--- src/rtl/stopwatch_timebase_bcd.sv ---
`default_nettype none
// ============================================================================
// Module   : stopwatch_timebase_bcd
// Purpose  : Stopwatch core with a clock prescaler, a run/pause/clear control
//            FSM and a cascaded BCD counter MM:SS:CC.
//            Optional lap-hold stage is enabled with STOPWATCH_LAP_EN.
// Ports    : clk, rst         - clock, synchronous active-high reset
//            ena              - global enable; low freezes all state
//            start_stop       - one-cycle pulse, toggles run/pause
//            clear            - one-cycle pulse, zero counter and stop
//            lap              - one-cycle pulse, freeze/refresh outputs
//                               (present only with STOPWATCH_LAP_EN)
//            speed            - level, 1 selects FAST_DIV
//            running          - 1 while in RUN
//            tick, overflow   - one-cycle pulses on centisecond update / wrap
//            min_t..cs_o      - BCD digits
// Revision : 1.0 - initial release
// ============================================================================
module stopwatch_timebase_bcd #(
    parameter int TICK_DIV = 100000,
    parameter int FAST_DIV = 1000,
    parameter int MAX_MIN  = 59,
    parameter int PRESC_W  = 17
) (
    input  logic       clk,
    input  logic       rst,
    input  logic       ena,
    input  logic       start_stop,
    input  logic       clear,
`ifdef STOPWATCH_LAP_EN
    input  logic       lap,
`endif
    input  logic       speed,
    output logic       running,
    output logic       tick,
    output logic       overflow,
    output logic [3:0] min_t,
    output logic [3:0] min_o,
    output logic [3:0] sec_t,
    output logic [3:0] sec_o,
    output logic [3:0] cs_t,
    output logic [3:0] cs_o
);

    localparam logic [1:0] c_st_idle  = 2'd0;
    localparam logic [1:0] c_st_run   = 2'd1;
    localparam logic [1:0] c_st_pause = 2'd2;

    localparam logic [PRESC_W-1:0] c_lim_norm  = PRESC_W'(TICK_DIV - 1);
    localparam logic [PRESC_W-1:0] c_lim_fast  = PRESC_W'(FAST_DIV - 1);
    localparam logic [3:0]         c_max_min_t = 4'(MAX_MIN / 10);
    localparam logic [3:0]         c_max_min_o = 4'(MAX_MIN % 10);

    logic [1:0]         r_state;
    logic [1:0]         w_state_nxt;
    logic               r_running;
    logic               r_tick;
    logic               r_ovf;
    logic [PRESC_W-1:0] r_presc;
    logic [3:0]         r_min_t, r_min_o, r_sec_t, r_sec_o, r_cs_t, r_cs_o;

    logic               w_count;
    logic               w_presc_done;
    logic               w_adv;
    logic [PRESC_W-1:0] w_lim;
    logic               w_cs_o_max, w_cs_max, w_sec_o_max, w_sec_max, w_min_max;
    logic               w_roll;
    logic [23:0]        w_live;
    logic [23:0]        w_disp;

    // ------------------------------------------------------------------------
    // Control FSM
    // ------------------------------------------------------------------------
    always_comb begin
        w_state_nxt = r_state;
        if (ena) begin
            if (clear) begin
                w_state_nxt = c_st_idle;
            end else if (start_stop) begin
                case (r_state)
                    c_st_idle:  w_state_nxt = c_st_run;
                    c_st_run:   w_state_nxt = c_st_pause;
                    c_st_pause: w_state_nxt = c_st_run;
                    default:    w_state_nxt = c_st_idle;
                endcase
            end
        end
    end

    always_ff @(posedge clk) begin
        if (rst) begin
            r_state   <= c_st_idle;
            r_running <= 1'b0;
        end else begin
            r_state   <= w_state_nxt;
            r_running <= (w_state_nxt == c_st_run);
        end
    end

    // ------------------------------------------------------------------------
    // Prescaler and carry detection
    // ------------------------------------------------------------------------
    // Counting needs RUN both now and next cycle: the start cycle does not
    // count (so the first tick lands L+1 edges later) and the pausing cycle
    // does not consume a prescaler step (so resume continues exactly).
    assign w_count      = ena && (r_state == c_st_run) && (w_state_nxt == c_st_run);
    assign w_lim        = speed ? c_lim_fast : c_lim_norm;
    // >= rather than == so a switch to the shorter limit mid-count still wraps.
    assign w_presc_done = (r_presc >= w_lim);
    assign w_adv        = w_count && w_presc_done;

    assign w_cs_o_max  = (r_cs_o == 4'd9);
    assign w_cs_max    = w_cs_o_max && (r_cs_t == 4'd9);
    assign w_sec_o_max = (r_sec_o == 4'd9);
    assign w_sec_max   = w_sec_o_max && (r_sec_t == 4'd5);
    assign w_min_max   = (r_min_t == c_max_min_t) && (r_min_o == c_max_min_o);
    assign w_roll      = w_cs_max && w_sec_max && w_min_max;

    always_ff @(posedge clk) begin
        if (rst) begin
            r_presc <= '0;
            r_tick  <= 1'b0;
            r_ovf   <= 1'b0;
        end else begin
            r_tick <= w_adv;
            r_ovf  <= w_adv && w_roll;
            if (ena && clear) begin
                r_presc <= '0;
            end else if (w_count) begin
                if (w_presc_done) begin
                    r_presc <= '0;
                end else begin
                    r_presc <= r_presc + PRESC_W'(1);
                end
            end
        end
    end

    // ------------------------------------------------------------------------
    // Cascaded BCD digits; the full wrap falls out of each digit rolling to 0
    // ------------------------------------------------------------------------
    always_ff @(posedge clk) begin
        if (rst || (ena && clear)) begin
            r_min_t <= 4'd0;
            r_min_o <= 4'd0;
            r_sec_t <= 4'd0;
            r_sec_o <= 4'd0;
            r_cs_t  <= 4'd0;
            r_cs_o  <= 4'd0;
        end else if (w_adv) begin
            r_cs_o <= w_cs_o_max ? 4'd0 : r_cs_o + 4'd1;
            if (w_cs_o_max) begin
                r_cs_t <= (r_cs_t == 4'd9) ? 4'd0 : r_cs_t + 4'd1;
            end
            if (w_cs_max) begin
                r_sec_o <= w_sec_o_max ? 4'd0 : r_sec_o + 4'd1;
                if (w_sec_o_max) begin
                    r_sec_t <= (r_sec_t == 4'd5) ? 4'd0 : r_sec_t + 4'd1;
                end
            end
            if (w_cs_max && w_sec_max) begin
                if (w_min_max) begin
                    r_min_t <= 4'd0;
                    r_min_o <= 4'd0;
                end else if (r_min_o == 4'd9) begin
                    r_min_o <= 4'd0;
                    r_min_t <= r_min_t + 4'd1;
                end else begin
                    r_min_o <= r_min_o + 4'd1;
                end
            end
        end
    end

    assign w_live = {r_min_t, r_min_o, r_sec_t, r_sec_o, r_cs_t, r_cs_o};

    // ------------------------------------------------------------------------
    // Optional lap hold stage
    // ------------------------------------------------------------------------
`ifdef STOPWATCH_LAP_EN
    logic        r_frozen;
    logic [23:0] r_hold;

    always_ff @(posedge clk) begin
        if (rst) begin
            r_frozen <= 1'b0;
            r_hold   <= '0;
        end else if (ena) begin
            // Release wins over a coincident lap so a pause always shows live.
            if (clear || ((r_state == c_st_run) && (w_state_nxt == c_st_pause))) begin
                r_frozen <= 1'b0;
            end else if (lap && (r_state == c_st_run)) begin
                r_frozen <= 1'b1;
                r_hold   <= w_live;
            end
        end
    end

    assign w_disp = r_frozen ? r_hold : w_live;
`else
    assign w_disp = w_live;
`endif

    assign {min_t, min_o, sec_t, sec_o, cs_t, cs_o} = w_disp;
    assign running  = r_running;
    // Pulses are masked while disabled so a frozen block never reports events.
    assign tick     = r_tick && ena;
    assign overflow = r_ovf && ena;

endmodule
`default_nettype wire
--- config.mk ---
export PLATFORM = ihp-sg13g2
export DESIGN_NAME = stopwatch_timebase_bcd
export DESIGN_NICKNAME = d
export VERILOG_FILES = /design/src/rtl/stopwatch_timebase_bcd.sv
export SDC_FILE = /design/constraint.sdc
export NUM_CORES = 1
export LEC_CHECK = 0
export ABC_CLOCK_PERIOD_IN_PS = 1400
export BUFFER_PORTS_ARGS = -buffer_cell sg13g2_buf_2
export CAP_MARGIN = 30
export CORE_AREA = 20 20 144 110
export DETAILED_ROUTE_END_ITERATION = 10
export DIE_AREA = 0 0 164 130
export PLACE_DENSITY_LB_ADDON = 0.25
export SKIP_CTS_REPAIR_TIMING = 1
export SLEW_MARGIN = 0
export SYNTH_ARGS = -nofsm -noshare
export SYNTH_HDL_FRONTEND = slang
export SYNTH_SLANG_ARGS = --single-unit
export TNS_END_PERCENT = 20
--- constraint.sdc ---
create_clock -name clk -period 1.4 [get_ports clk]
set_input_delay 0.35 -clock clk [delete_from_list [all_inputs] [get_ports clk]]
set_output_delay 0.35 -clock clk [all_outputs]
set_load 0.01 [all_outputs]
==> metrics.txt, run 1 <==
maximum VDD drop 3.86 mV; count of nets left with antenna violations after detail routing 0; number of global-route vias before repair between 2000 and 2500; Distinct cells, synth 35; dpl hpwl between 6 and 7 mm; clock-pin slew reported for the worst setup and hold paths after clock tree synthesis 0.05 ns; library cell with the highest instance count after synthesis sg13g2_dfrbpq_1; fin area just under 0.006 mm^2; count of final hold-check violations 0; Max Fclk approximately 740 MHz; post-detailed-route wirelength per cell about 20 um; root buffer cell sg13g2_buf_4; Filler Cell Count 644; worst-case clock skew 0.00459 ns; synth top area cells sg13g2_dfrbpq_1 48%, sg13g2_a21oi_1 5.6%, sg13g2_nor2_1 4.4%; proportion of layout cells with a drive suffix above 1 16.4%; y dimension of the die 130 um; Placed Cells incl. Taps 421; max-fanout violation count 0; Post-layout nets ~440; antenna violations before repair 0; synthesis-to-layout area growth 25.1%; class of the most critical setup path reg -> reg; unrepaired setup endpoints after global routing true; number of setup violations in the final report 0; cts bufs inserted 9; average instance area after synthesis approximately 16 um^2; detailed-route vias per instance 5.37; Post-DP Area 0.00569 mm^2; number of core rows 23; Syn Std Cell Area 0.00474 mm^2; maximum number of pins on one net before global-route repair 9; Min Clock Period, post-route 1.35 ns; Startpoint Class flop; clock tree buffer depth 2; GRT Util Overall around 5.7%; leakage power 318 nW; Arr. time, crit path roughly 1.5 ns; Pwr Total 2.39 mW; # diodes 0; Hold Path Depth 2; length of the first detailed-routing pass in iterations 4; Worst Tran Pin Value 0.253 ns; Post-Route WL 8.72 mm; die area 0.0213 mm^2; # Max-Cap Violations 0; top cell type's share of synthesized area between 40% and 50%; commonest cells in the netlist 46 x sg13g2_dfrbpq_1, 29 x sg13g2_a21oi_1, 29 x sg13g2_nor2_1; count of cells along the worst register-to-register path 6; Core ar. 0.0108 mm^2; Sum Neg Setup Slack 0 ns; Sink Count 46; TritonCTS clock tree done; drc violations 0; relative slew slack 89.9%; placer congestion estimate ~0.5; routed via count 2353; total number of tap cells 0; post-synthesis sequential area ratio 47.6%; required time at the endpoint of the critical path about 1.5 ns; later-pin clock latency in the skew report 0.23 ns; ports placed on the boundary 33; leading register cell type out of synthesis sg13g2_dfrbpq_1; area of the multi-input gates about 0.0023 mm^2; kind of end point of the critical path flop; horizontal die dimension 164 um; number of non-filler instances in the completed layout 438; number of flip-flops and latches in the synthesized netlist 46; warning count from the yosys run 1; type of the tightest min-delay check in -> reg; final count of pins violating max slew 0; starting density of the core 44.0%; Post-Place Setup Slack -0.147 ns; number of port buffers 32; instance count of the mapped netlist 298; total congestion overflow 0; number of H-tree branching levels 3; result of the run finished, final reports clean; power per standard cell area 403 mW/mm^2; maximum fanout along the worst path 5; wire length of the first global-routing pass ~14 mm; number of DRC violations after detailed-routing iteration 0 approximately 110; Storage cell area ~0.0023 mm^2; worst setup slack after layout 0.0529 ns; final clock period utilization by the worst path 96.2%; leading area contributor after synthesis sg13g2_dfrbpq_1
-- state kept, by name, indices dropped and copies added, names as in the netlist --
register,flops
r_presc,17
cs_o,4
cs_t,4
min_o,4
min_t,4
sec_o,4
sec_t,4
r_state,2
r_ovf,1
r_tick,1
running,1
-- final cells by class --
cell class / instances / area share (%)
Inverter: 17 / 1.56
Tie cell: 46 / 5.63
Clock buffer: 9 / 2.20
Timing Repair Buffer: 90 / 12.8
Multi-Input combinational cell: 228 / 39.6
Clock inverter: 2 / 0.184
Sequential cell: 46 / 38.1
-- logic make-up (layout without fill, tap and decap cells) --
group | Yosys count | in the layout | share of synthesized area (%)
other | 1 | 46 | 0.153
AND/OR/NAND/NOR | 146 | 146 | 28.9
multiplexers | 8 | 8 | 3.07
flip-flops | 46 | 46 | 47.6
XOR/XNOR | 18 | 18 | 5.52
buffers and inverters | 23 | 118 | 3.41
AO/OA/AOI/OAI | 56 | 56 | 11.4
-- report_power, final --
group	internal, mW	total, mW	switching (mW)
Sequential	1.78	1.78	0.000946
Clock	0.241	0.537	0.295
Combinational	0.0241	0.0738	0.0496
-- per-layer routing --
| metal | wire (um) | vias up | track usage, % |
|---|---|---|---|
| Metal1 | - | 1303 | - |
| Metal2 | 4290 | 1025 | 12.3 |
| Metal3 | 4320 | 25 | 10.7 |
| Metal4 | 115 | 0 | 0 |
| Metal5 | 0 | - | 0 |
-- worst paths after layout --
kind               from  slack (ns)        to
max          r_state[0]        0.05  min_t[3]
min                 rst        0.27   running
max reg2reg  r_state[0]        0.05  min_t[3]
min reg2reg    min_o[3]        0.32  min_o[3]
-- placed cells by master (no fill, tap or decap), types with 17 or more instances in the layout --
| master | n |
|---|---|
| sg13g2_dfrbpq_1 | 45 |
| sg13g2_a21oi_1 | 27 |
| sg13g2_inv_1 | 19 |
| sg13g2_nand3_1 | 19 |
| sg13g2_buf_2 | 41 |
| sg13g2_o21ai_1 | 17 |
| sg13g2_tiehi | 46 |
| sg13g2_nand2_1 | 21 |
| sg13g2_buf_1 | 46 |
| sg13g2_nor2_1 | 28 |
-- worst max-delay path: stages (launching register included) --
cell             delay, ns
sg13g2_dfrbpq_1       0.19
sg13g2_nor2b_2        0.15
sg13g2_nand4_1        0.16
sg13g2_nor4_1         0.21
sg13g2_a22oi_1        0.19
sg13g2_nor3_1         0.16
sg13g2_mux2_1         0.18
-- stage by stage --
stage               hold slack, ns  util [%]
floorplan                    0.288         -
global placement             0.304      52.9
detailed placement           0.313      52.9
CTS                          0.262      54.2
global route                 0.252      55.0
finish                       0.273      55.0
Power figures use the tool's default switching activity.
==> run 2, diff against run 1 <==
--- a/config.mk
+++ b/config.mk
@@ -6,11 +6,11 @@
 export NUM_CORES = 1
 export LEC_CHECK = 0
 export ABC_CLOCK_PERIOD_IN_PS = 1400
-export BUFFER_PORTS_ARGS = -buffer_cell sg13g2_buf_2
+export BUFFER_PORTS_ARGS = -buffer_cell sg13g2_buf_4
 export CAP_MARGIN = 30
-export CORE_AREA = 20 20 144 110
+export CORE_AREA = 18 18 184 138
 export DETAILED_ROUTE_END_ITERATION = 10
-export DIE_AREA = 0 0 164 130
+export DIE_AREA = 0 0 202 156
 export PLACE_DENSITY_LB_ADDON = 0.25
 export SKIP_CTS_REPAIR_TIMING = 1
 export SLEW_MARGIN = 0
==> run 2 against run 1 <==
Clock skew is 0.0023 ns lower. Flip-flop and latch count stayed put. Routed wire length is 7.8% higher. Power is 13% higher. Maximum frequency is 1.7% lower. Count of clock-buffer cells in the layout stayed put. Combinational power is 6.5% higher. Sequential power hardly changed. Critical path type is now in -> reg. Critical endpoint is now sec_t[3].
==> metrics.txt, run 2 (synthesized netlist as in run 1, its figures left out) <==
detailed-route vias per instance 5.35 (was 5.37); Post-Place Setup Slack -0.187 ns (was -0.147 ns); placer congestion estimate 0.470 (was 0.504); result of the run finished, final reports clean (unchanged); type of the tightest min-delay check reg -> reg (was in -> reg); count of final hold-check violations 0 (unchanged); GRT Util Overall 4.17% (was 5.74%); launch instance of the worst register-to-register path r_presc[5] (was r_state[0]); post-detailed-route wirelength per cell 21.5 um (was 19.9 um); number of core rows 31 (was 23); y dimension of the die 156 um (was 130 um); TritonCTS clock tree done (unchanged); number of DRC violations after detailed-routing iteration 0 74 (was 113); number of H-tree branching levels 3 (unchanged); proportion of layout cells with a drive suffix above 1 15.1% (was 16.4%); Worst Tran Pin Value 0.218 ns (was 0.253 ns); later-pin clock latency in the skew report 0.18 ns (was 0.23 ns); clock tree buffer depth 2 (unchanged); routed via count 2343 (was 2353); Post-DP Area 0.00589 mm^2 (was 0.00569 mm^2); flip-flop count of the largest register after layout 17 (unchanged); critical path capture point sec_t[3] (was min_t[3]); core occupancy in the finished layout 31.9% (was 55.0%); maximum number of pins on one net before global-route repair 9 (unchanged); most frequent standard cell in the layout excluding fill and tap cells sg13g2_buf_1; horizontal die dimension 202 um (was 164 um); fin area 0.00620 mm^2 (was 0.00593 mm^2); number of setup violations in the final report 0 (unchanged); class of the most critical setup path in -> reg (was reg -> reg); Post-layout nets 444 (unchanged); antenna violations before repair 0 (unchanged); leakage power 844 nW (was 318 nW); root buffer cell sg13g2_buf_8 (was sg13g2_buf_4); power per standard cell area 434 mW/mm^2 (was 403 mW/mm^2); synthesis-to-layout area growth 30.8% (was 25.1%); Sink Count 46 (unchanged); die area 0.0315 mm^2 (was 0.0213 mm^2); Post-Route WL 9.40 mm (was 8.72 mm); count of nets left with antenna violations after detail routing 0 (unchanged); Min Clock Period, post-route 1.37 ns (was 1.35 ns); ports placed on the boundary 33 (unchanged); drc violations 0 (unchanged); count of cells along the worst register-to-register path 6 (unchanged); max-fanout violation count 0 (unchanged); # Max-Cap Violations 0 (unchanged); Core ar. 0.0194 mm^2 (was 0.0108 mm^2); maximum fanout along the worst path 3 (was 5); leading cell types in the layout, fill and taps excluded 49 x sg13g2_buf_1, 46 x sg13g2_tiehi, 45 x sg13g2_dfrbpq_1 (was 46 x sg13g2_tiehi, 46 x sg13g2_buf_1, 45 x sg13g2_dfrbpq_1); dpl hpwl 7.54 mm (was 6.90 mm); kind of end point of the critical path flop (unchanged); Pwr Total 2.69 mW (was 2.39 mW); Max Fclk 730 MHz (was 742 MHz); Filler Cell Count 1322 (was 644); relative slew slack 91.3% (was 89.9%); wire length of the first global-routing pass 15.1 mm (was 14.2 mm); CP startpoint ena (was r_state[0]); worst-case clock skew 0.00233 ns (was 0.00459 ns); Arr. time, crit path 1.43 ns (was 1.47 ns); required time at the endpoint of the critical path 1.46 ns (was 1.52 ns); worst setup slack after layout 0.0298 ns (was 0.0529 ns); final clock period utilization by the worst path 97.9% (was 96.2%); Hold WS 0.318 ns (was 0.273 ns); Startpoint Class input pin (was flop); largest reg by FF count r_presc (unchanged); number of port buffers 32 (unchanged); critical register-to-register path endpoint min_o[3] (was min_t[3]); starting density of the core 24.4% (was 44.0%); number of global-route vias before repair 2507 (was 2455); total number of tap cells 0 (unchanged); clock-pin slew reported for the worst setup and hold paths after clock tree synthesis 0.03 ns (was 0.05 ns); # diodes 0 (unchanged); final count of pins violating max slew 0 (unchanged); length of the first detailed-routing pass in iterations 4 (unchanged); unrepaired setup endpoints after global routing true (unchanged); cts bufs inserted 9 (unchanged); reg-to-reg slack, setup 0.07 ns (was 0.05 ns); total congestion overflow 0 (unchanged); maximum VDD drop 4.45 mV (was 3.86 mV)
==> run 2: changes by cell type in the layout (fill, tap and decap cells not counted), moves of 2 or more <==
cell | previous run | this run
sg13g2_buf_2 | 41 | 5
sg13g2_buf_4 | 11 | 34
sg13g2_buf_8 | 1 | 11
sg13g2_buf_1 | 46 | 49
sg13g2_nor4_2 | 3 | 5
sg13g2_nor4_1 | 2 | 0
==> run 2: metrics by stage <==
stage	TNS, ns	cells
floorplan	0	343
global placement	-1.36	421
detailed placement	-1.88	421
CTS	-0.00656	432
global route	-0.0573	438
finish	0	438
==> run 2: power breakdown <==
group          internal [mW]  switching, mW  total [mW]
combinational         0.0293         0.0493      0.0786
clock                  0.477          0.347       0.824
sequential              1.78        0.00180        1.79
==> run 2: cell type report <==
type | count | area (um^2) | share of cell area [%]
clock buffer | 9 | 212 | 3.43
clock inverter | 2 | 10.9 | 0.176
inverter | 17 | 92.5 | 1.49
multi-input combinational | 228 | 2350 | 37.9
sequential | 46 | 2260 | 36.4
tie | 46 | 334 | 5.39
timing repair buffer | 90 | 942 | 15.2
==> run 2: worst min-delay path by stage <==
| stage | start | end | slack (ns) | cells past startpoint |
|---|---|---|---|---|
| floorplan | r_presc[16] | r_presc[16] | 0.29 | 2 |
| global placement | r_presc[16] | r_presc[16] | 0.30 | 2 |
| detailed placement | r_presc[16] | r_presc[16] | 0.31 | 2 |
| CTS | r_presc[16] | r_presc[16] | 0.32 | 2 |
| global route | rst | running | 0.32 | 2 |
| finish | r_presc[16] | r_presc[16] | 0.32 | 2 |
==> run 2: worst max-delay path, cell delays in order <==
cell	delay [ns]
sg13g2_buf_4	0.06
sg13g2_nor2b_2	0.13
sg13g2_nand4_1	0.21
sg13g2_nor4_2	0.14
sg13g2_a22oi_1	0.11
sg13g2_buf_1	0.11
sg13g2_nor3_1	0.12
sg13g2_mux2_1	0.19
==> run 2: layer usage <==
layer	vias up	track usage, %	wire (um)
Metal5	-	0	0
Metal4	0	0	77
Metal3	19	7.84	4850
Metal2	1016	8.95	4480
Metal1	1308	-	-
==> run 3, diff against run 2 <==
--- a/config.mk
+++ b/config.mk
@@ -5,12 +5,13 @@
 export SDC_FILE = /design/constraint.sdc
 export NUM_CORES = 1
 export LEC_CHECK = 0
-export ABC_CLOCK_PERIOD_IN_PS = 1400
+export ABC_AREA = 1
+export ABC_CLOCK_PERIOD_IN_PS = 1200
 export BUFFER_PORTS_ARGS = -buffer_cell sg13g2_buf_4
 export CAP_MARGIN = 30
-export CORE_AREA = 18 18 184 138
+export CORE_AREA = 18 18 179 134
 export DETAILED_ROUTE_END_ITERATION = 10
-export DIE_AREA = 0 0 202 156
+export DIE_AREA = 0 0 197 152
 export PLACE_DENSITY_LB_ADDON = 0.25
 export SKIP_CTS_REPAIR_TIMING = 1
 export SLEW_MARGIN = 0
==> constraint.sdc (replaced) <==
create_clock -name clk -period 1.2 [get_ports clk]
set_input_delay 0.3 -clock clk [delete_from_list [all_inputs] [get_ports clk]]
set_output_delay 0.3 -clock clk [all_outputs]
set_load 0.01 [all_outputs]
==> run 3 against run 2 <==
The flow now finishes with violations (setup timing). Routed wire length down 4.6%. Via count up 4.4%. Clock power up 17%. Count of clock-buffer cells in the layout unchanged. Cell area up 3.1%. Synthesized area down 6.5%. Flip-flop and latch count unchanged. Non-clock buffer count up 44. Synthesized cell count up 5.0%. Global-route usage about the same. Largest power group unchanged.
==> metrics.txt, run 3 <==
result of the run finished with violations (was finished, final reports clean); violations in the final reports setup timing; Post-layout nets 506 (was 444); Min Clock Period, post-route 1.43 ns; starting density of the core 24.4% (about the same); Placed Cells incl. Taps 482 (was 421); number of setup violations in the final report 43 (was 0); simple-gate portion of the synthesized area 34.0% (was 28.9%); number of H-tree branching levels 3 (unchanged); y dimension of the die 152 um (was 156 um); leading cell types in the layout, fill and taps excluded 86 x sg13g2_buf_1, 46 x sg13g2_dfrbpq_1, 46 x sg13g2_tiehi (was 49 x sg13g2_buf_1, 46 x sg13g2_tiehi, 45 x sg13g2_dfrbpq_1); leakage power 759 nW (was 844 nW); Post-Route WL 8.97 mm (was 9.40 mm); largest reg by FF count r_presc (unchanged); kind of end point of the critical path flop (unchanged); Core ar. 0.0182 mm^2 (was 0.0194 mm^2); final count of pins violating max slew 0 (unchanged); proportion of layout cells with a drive suffix above 1 19.8% (was 15.1%); synth top area cells sg13g2_dfrbpq_1 51%, sg13g2_nor2_1 7.7%, sg13g2_nand2_1 7.4% (was sg13g2_dfrbpq_1 48%, sg13g2_a21oi_1 5.6%, sg13g2_nor2_1 4.4%); dominant combinational cell family by area after synthesis simple AND/OR/NAND/NOR gates (unchanged); maximum VDD drop 7.14 mV (was 4.45 mV); synthesis-to-layout area growth 44.3% (was 30.8%); maximum number of pins on one net before global-route repair 9 (unchanged); GRT Util Overall 4.19% (was 4.17%); worst-case clock skew 0.00437 ns (was 0.00233 ns); Filler Cell Count 1229 (was 1322); antenna violations before repair 0 (unchanged); most frequent standard cell in the layout excluding fill and tap cells sg13g2_buf_1 (unchanged); clock-pin slew reported for the worst setup and hold paths after clock tree synthesis 0.03 ns (about the same); post-synthesis mux area share 0% (was 3.07%); post-detailed-route wirelength per cell 17.9 um (was 21.5 um); cts bufs inserted 9 (unchanged); length of the first detailed-routing pass in iterations 4 (unchanged); Hold Path Depth 2 (unchanged); relative slew slack 89.4% (was 91.3%); Arr. time, crit path 1.50 ns (was 1.43 ns); number of core rows 30 (was 31); maximum fanout along the worst path 5 (was 3); Sink Count 46 (unchanged); commonest cells in the netlist 47 x sg13g2_inv_1, 47 x sg13g2_nor2_1, 46 x sg13g2_dfrbpq_1 (was 46 x sg13g2_dfrbpq_1, 29 x sg13g2_a21oi_1, 29 x sg13g2_nor2_1); Metal3 routed wirelength 4.35 mm (was 4.85 mm); placer congestion estimate 0.450 (was 0.470); die area 0.0299 mm^2 (was 0.0315 mm^2); warning count from the yosys run 1 (unchanged); xor and xnor fraction of the mapped netlist area 2.29% (was 5.52%); leading area contributor after synthesis sg13g2_dfrbpq_1 (unchanged); number of non-filler instances in the completed layout 500 (was 438); reg-to-reg slack, setup -0.21 ns (was 0.07 ns); later-pin clock latency in the skew report 0.18 ns (about the same); leading register cell type out of synthesis sg13g2_dfrbpq_1 (unchanged); class of the most critical setup path in -> reg (unchanged); Metal4 routed wirelength 97 um (was 77 um); Min-Delay Startpoint rst (was r_presc[16]); wire length of the first global-routing pass 14.6 mm (was 15.1 mm); worst setup slack after layout -0.231 ns (was 0.0298 ns); # Max-Cap Violations 0 (unchanged); Post-Place Setup Slack -0.419 ns (was -0.187 ns); Metal2 wire length 4.52 mm (was 4.48 mm); number of flip-flops and latches in the synthesized netlist 46 (unchanged); top cell type's share of synthesized area 50.9% (was 47.6%); number of port buffers 32 (unchanged); number of global-route vias before repair 2519 (was 2507); count of nets left with antenna violations after detail routing 0 (unchanged); Startpoint Class input pin (unchanged); Sum Neg Setup Slack -5.96 ns (was 0 ns); total number of tap cells 0 (unchanged); critical register-to-register path endpoint min_t[1] (was min_o[3]); dpl hpwl 7.02 mm (was 7.54 mm); flip-flop count of the largest register after layout 17 (unchanged); total congestion overflow 0 (unchanged); unrepaired setup endpoints after global routing true (unchanged); type of the tightest min-delay check in -> reg (was reg -> reg); ports placed on the boundary 33 (unchanged); horizontal die dimension 197 um (was 202 um); routed via count 2446 (was 2343); count of cells along the worst register-to-register path 14 (was 6); final clock period utilization by the worst path 119%; core occupancy in the finished layout 35.1% (was 31.9%); launch instance of the worst register-to-register path r_presc[6] (was r_presc[5]); detailed-route vias per instance 4.89 (was 5.35); Syn Std Cell Area 0.00443 mm^2 (was 0.00474 mm^2); Distinct cells, synth 21 (was 35); terminating pin of the worst hold path r_tick (was r_presc[16]); # diodes 0 (unchanged); post-synthesis sequential area ratio 50.9% (was 47.6%); TritonCTS clock tree done (unchanged); fraction of the mapped netlist area in compound gates 6.19% (was 11.4%); max-fanout violation count 0 (unchanged); drc violations 0 (unchanged); count of final hold-check violations 0 (unchanged); Max Fclk around 700 MHz; average instance area after synthesis 14.1 um^2 (was 15.9 um^2); number of DRC violations after detailed-routing iteration 0 94 (was 74); Worst Tran Pin Value 0.266 ns (was 0.218 ns); instance count of the mapped netlist 313 (was 298); root buffer cell sg13g2_buf_8 (unchanged); required time at the endpoint of the critical path 1.27 ns (was 1.46 ns); clock tree buffer depth 2 (unchanged); power per standard cell area 491 mW/mm^2 (was 434 mW/mm^2)
==> run 3: cell count changes after synthesis, sizes merged, moves of 9 or more <==
cell	delta
nand2	+28
and2	-10
inv	+31
nand4	-9
nor2	+21
o21ai	-10
nor3	+20
==> run 3: metal layers <==
| layer | global-route usage [%] | up-vias | share of wire [%] |
|---|---|---|---|
| Metal1 | - | 1378 | - |
| Metal2 | 9.73 | 1048 | 50 |
| Metal3 | 7.28 | 20 | 49 |
| Metal4 | 0 | 0 | 1.1 |
| Metal5 | 0 | - | 0 |
==> run 3: area by class of cell <==
cell class,instances,area [um^2],area share [%]
inverters,48,279,4.37
clock buffers,9,212,3.32
clock inverters,2,10.9,0.170
repair buffers,134,1300,20.4
tie cells,46,334,5.22
multi-input cells,215,2000,31.3
flip-flops and latches,46,2250,35.3
==> run 3: through the flow <==
step,hold WS (ns),area (um^2),power (mW)
2_1_floorplan,0.281,4760,2.15
3_3_place_gp,0.303,5930,2.19
3_5_place_dp,0.302,5930,2.19
4_1_cts,0.265,6160,3.17
5_1_grt,0.261,6390,3.24
6_report,0.272,6390,3.14
==> run 3: power breakdown <==
group	switching (mW)	total [mW]	internal [mW]
logic	0.0620	0.0981	0.0360
registers	0.00128	2.08	2.08
clock network	0.403	0.960	0.556
total	0.466	3.14	2.67
==> run 3: worst max path at each step <==
stage | start | to | slack (ns)
final | start_stop | min_t[1] | -0.23
after global routing | r_presc[2] | min_t[0] | -0.38
after CTS | r_presc[2] | sec_o[2] | -0.27
after detailed placement | ena | sec_o[2] | -0.42
after global placement | ena | sec_o[2] | -0.37
after floorplan | start_stop | min_t[1] | -0.34
==> run 3: worst max-delay path, cell delays in order <==
cell and delay [ns]:
sg13g2_buf_4 0.07, sg13g2_nand2_2 0.06, sg13g2_xnor2_1 0.12, sg13g2_nor2_2 0.07, sg13g2_nand2_2 0.11, sg13g2_nor2_2 0.09, sg13g2_nand4_1 0.17, sg13g2_nor2_2 0.14
sg13g2_nand2_2 0.15, sg13g2_nor2_2 0.10, sg13g2_nand2_2 0.05, sg13g2_nor2b_1 0.07
==> run 3: kinds of logic (layout without fill, tap and decap cells) <==
group / count (synthesis) / in the layout
AOI/OAI and AO/OA: 30 / 30
xor gates and xnor gates: 7 / 7
buffers and inverters: 51 / 193
other: 1 / 46
DFF: 46 / 46
and+or+nand+nor: 178 / 178
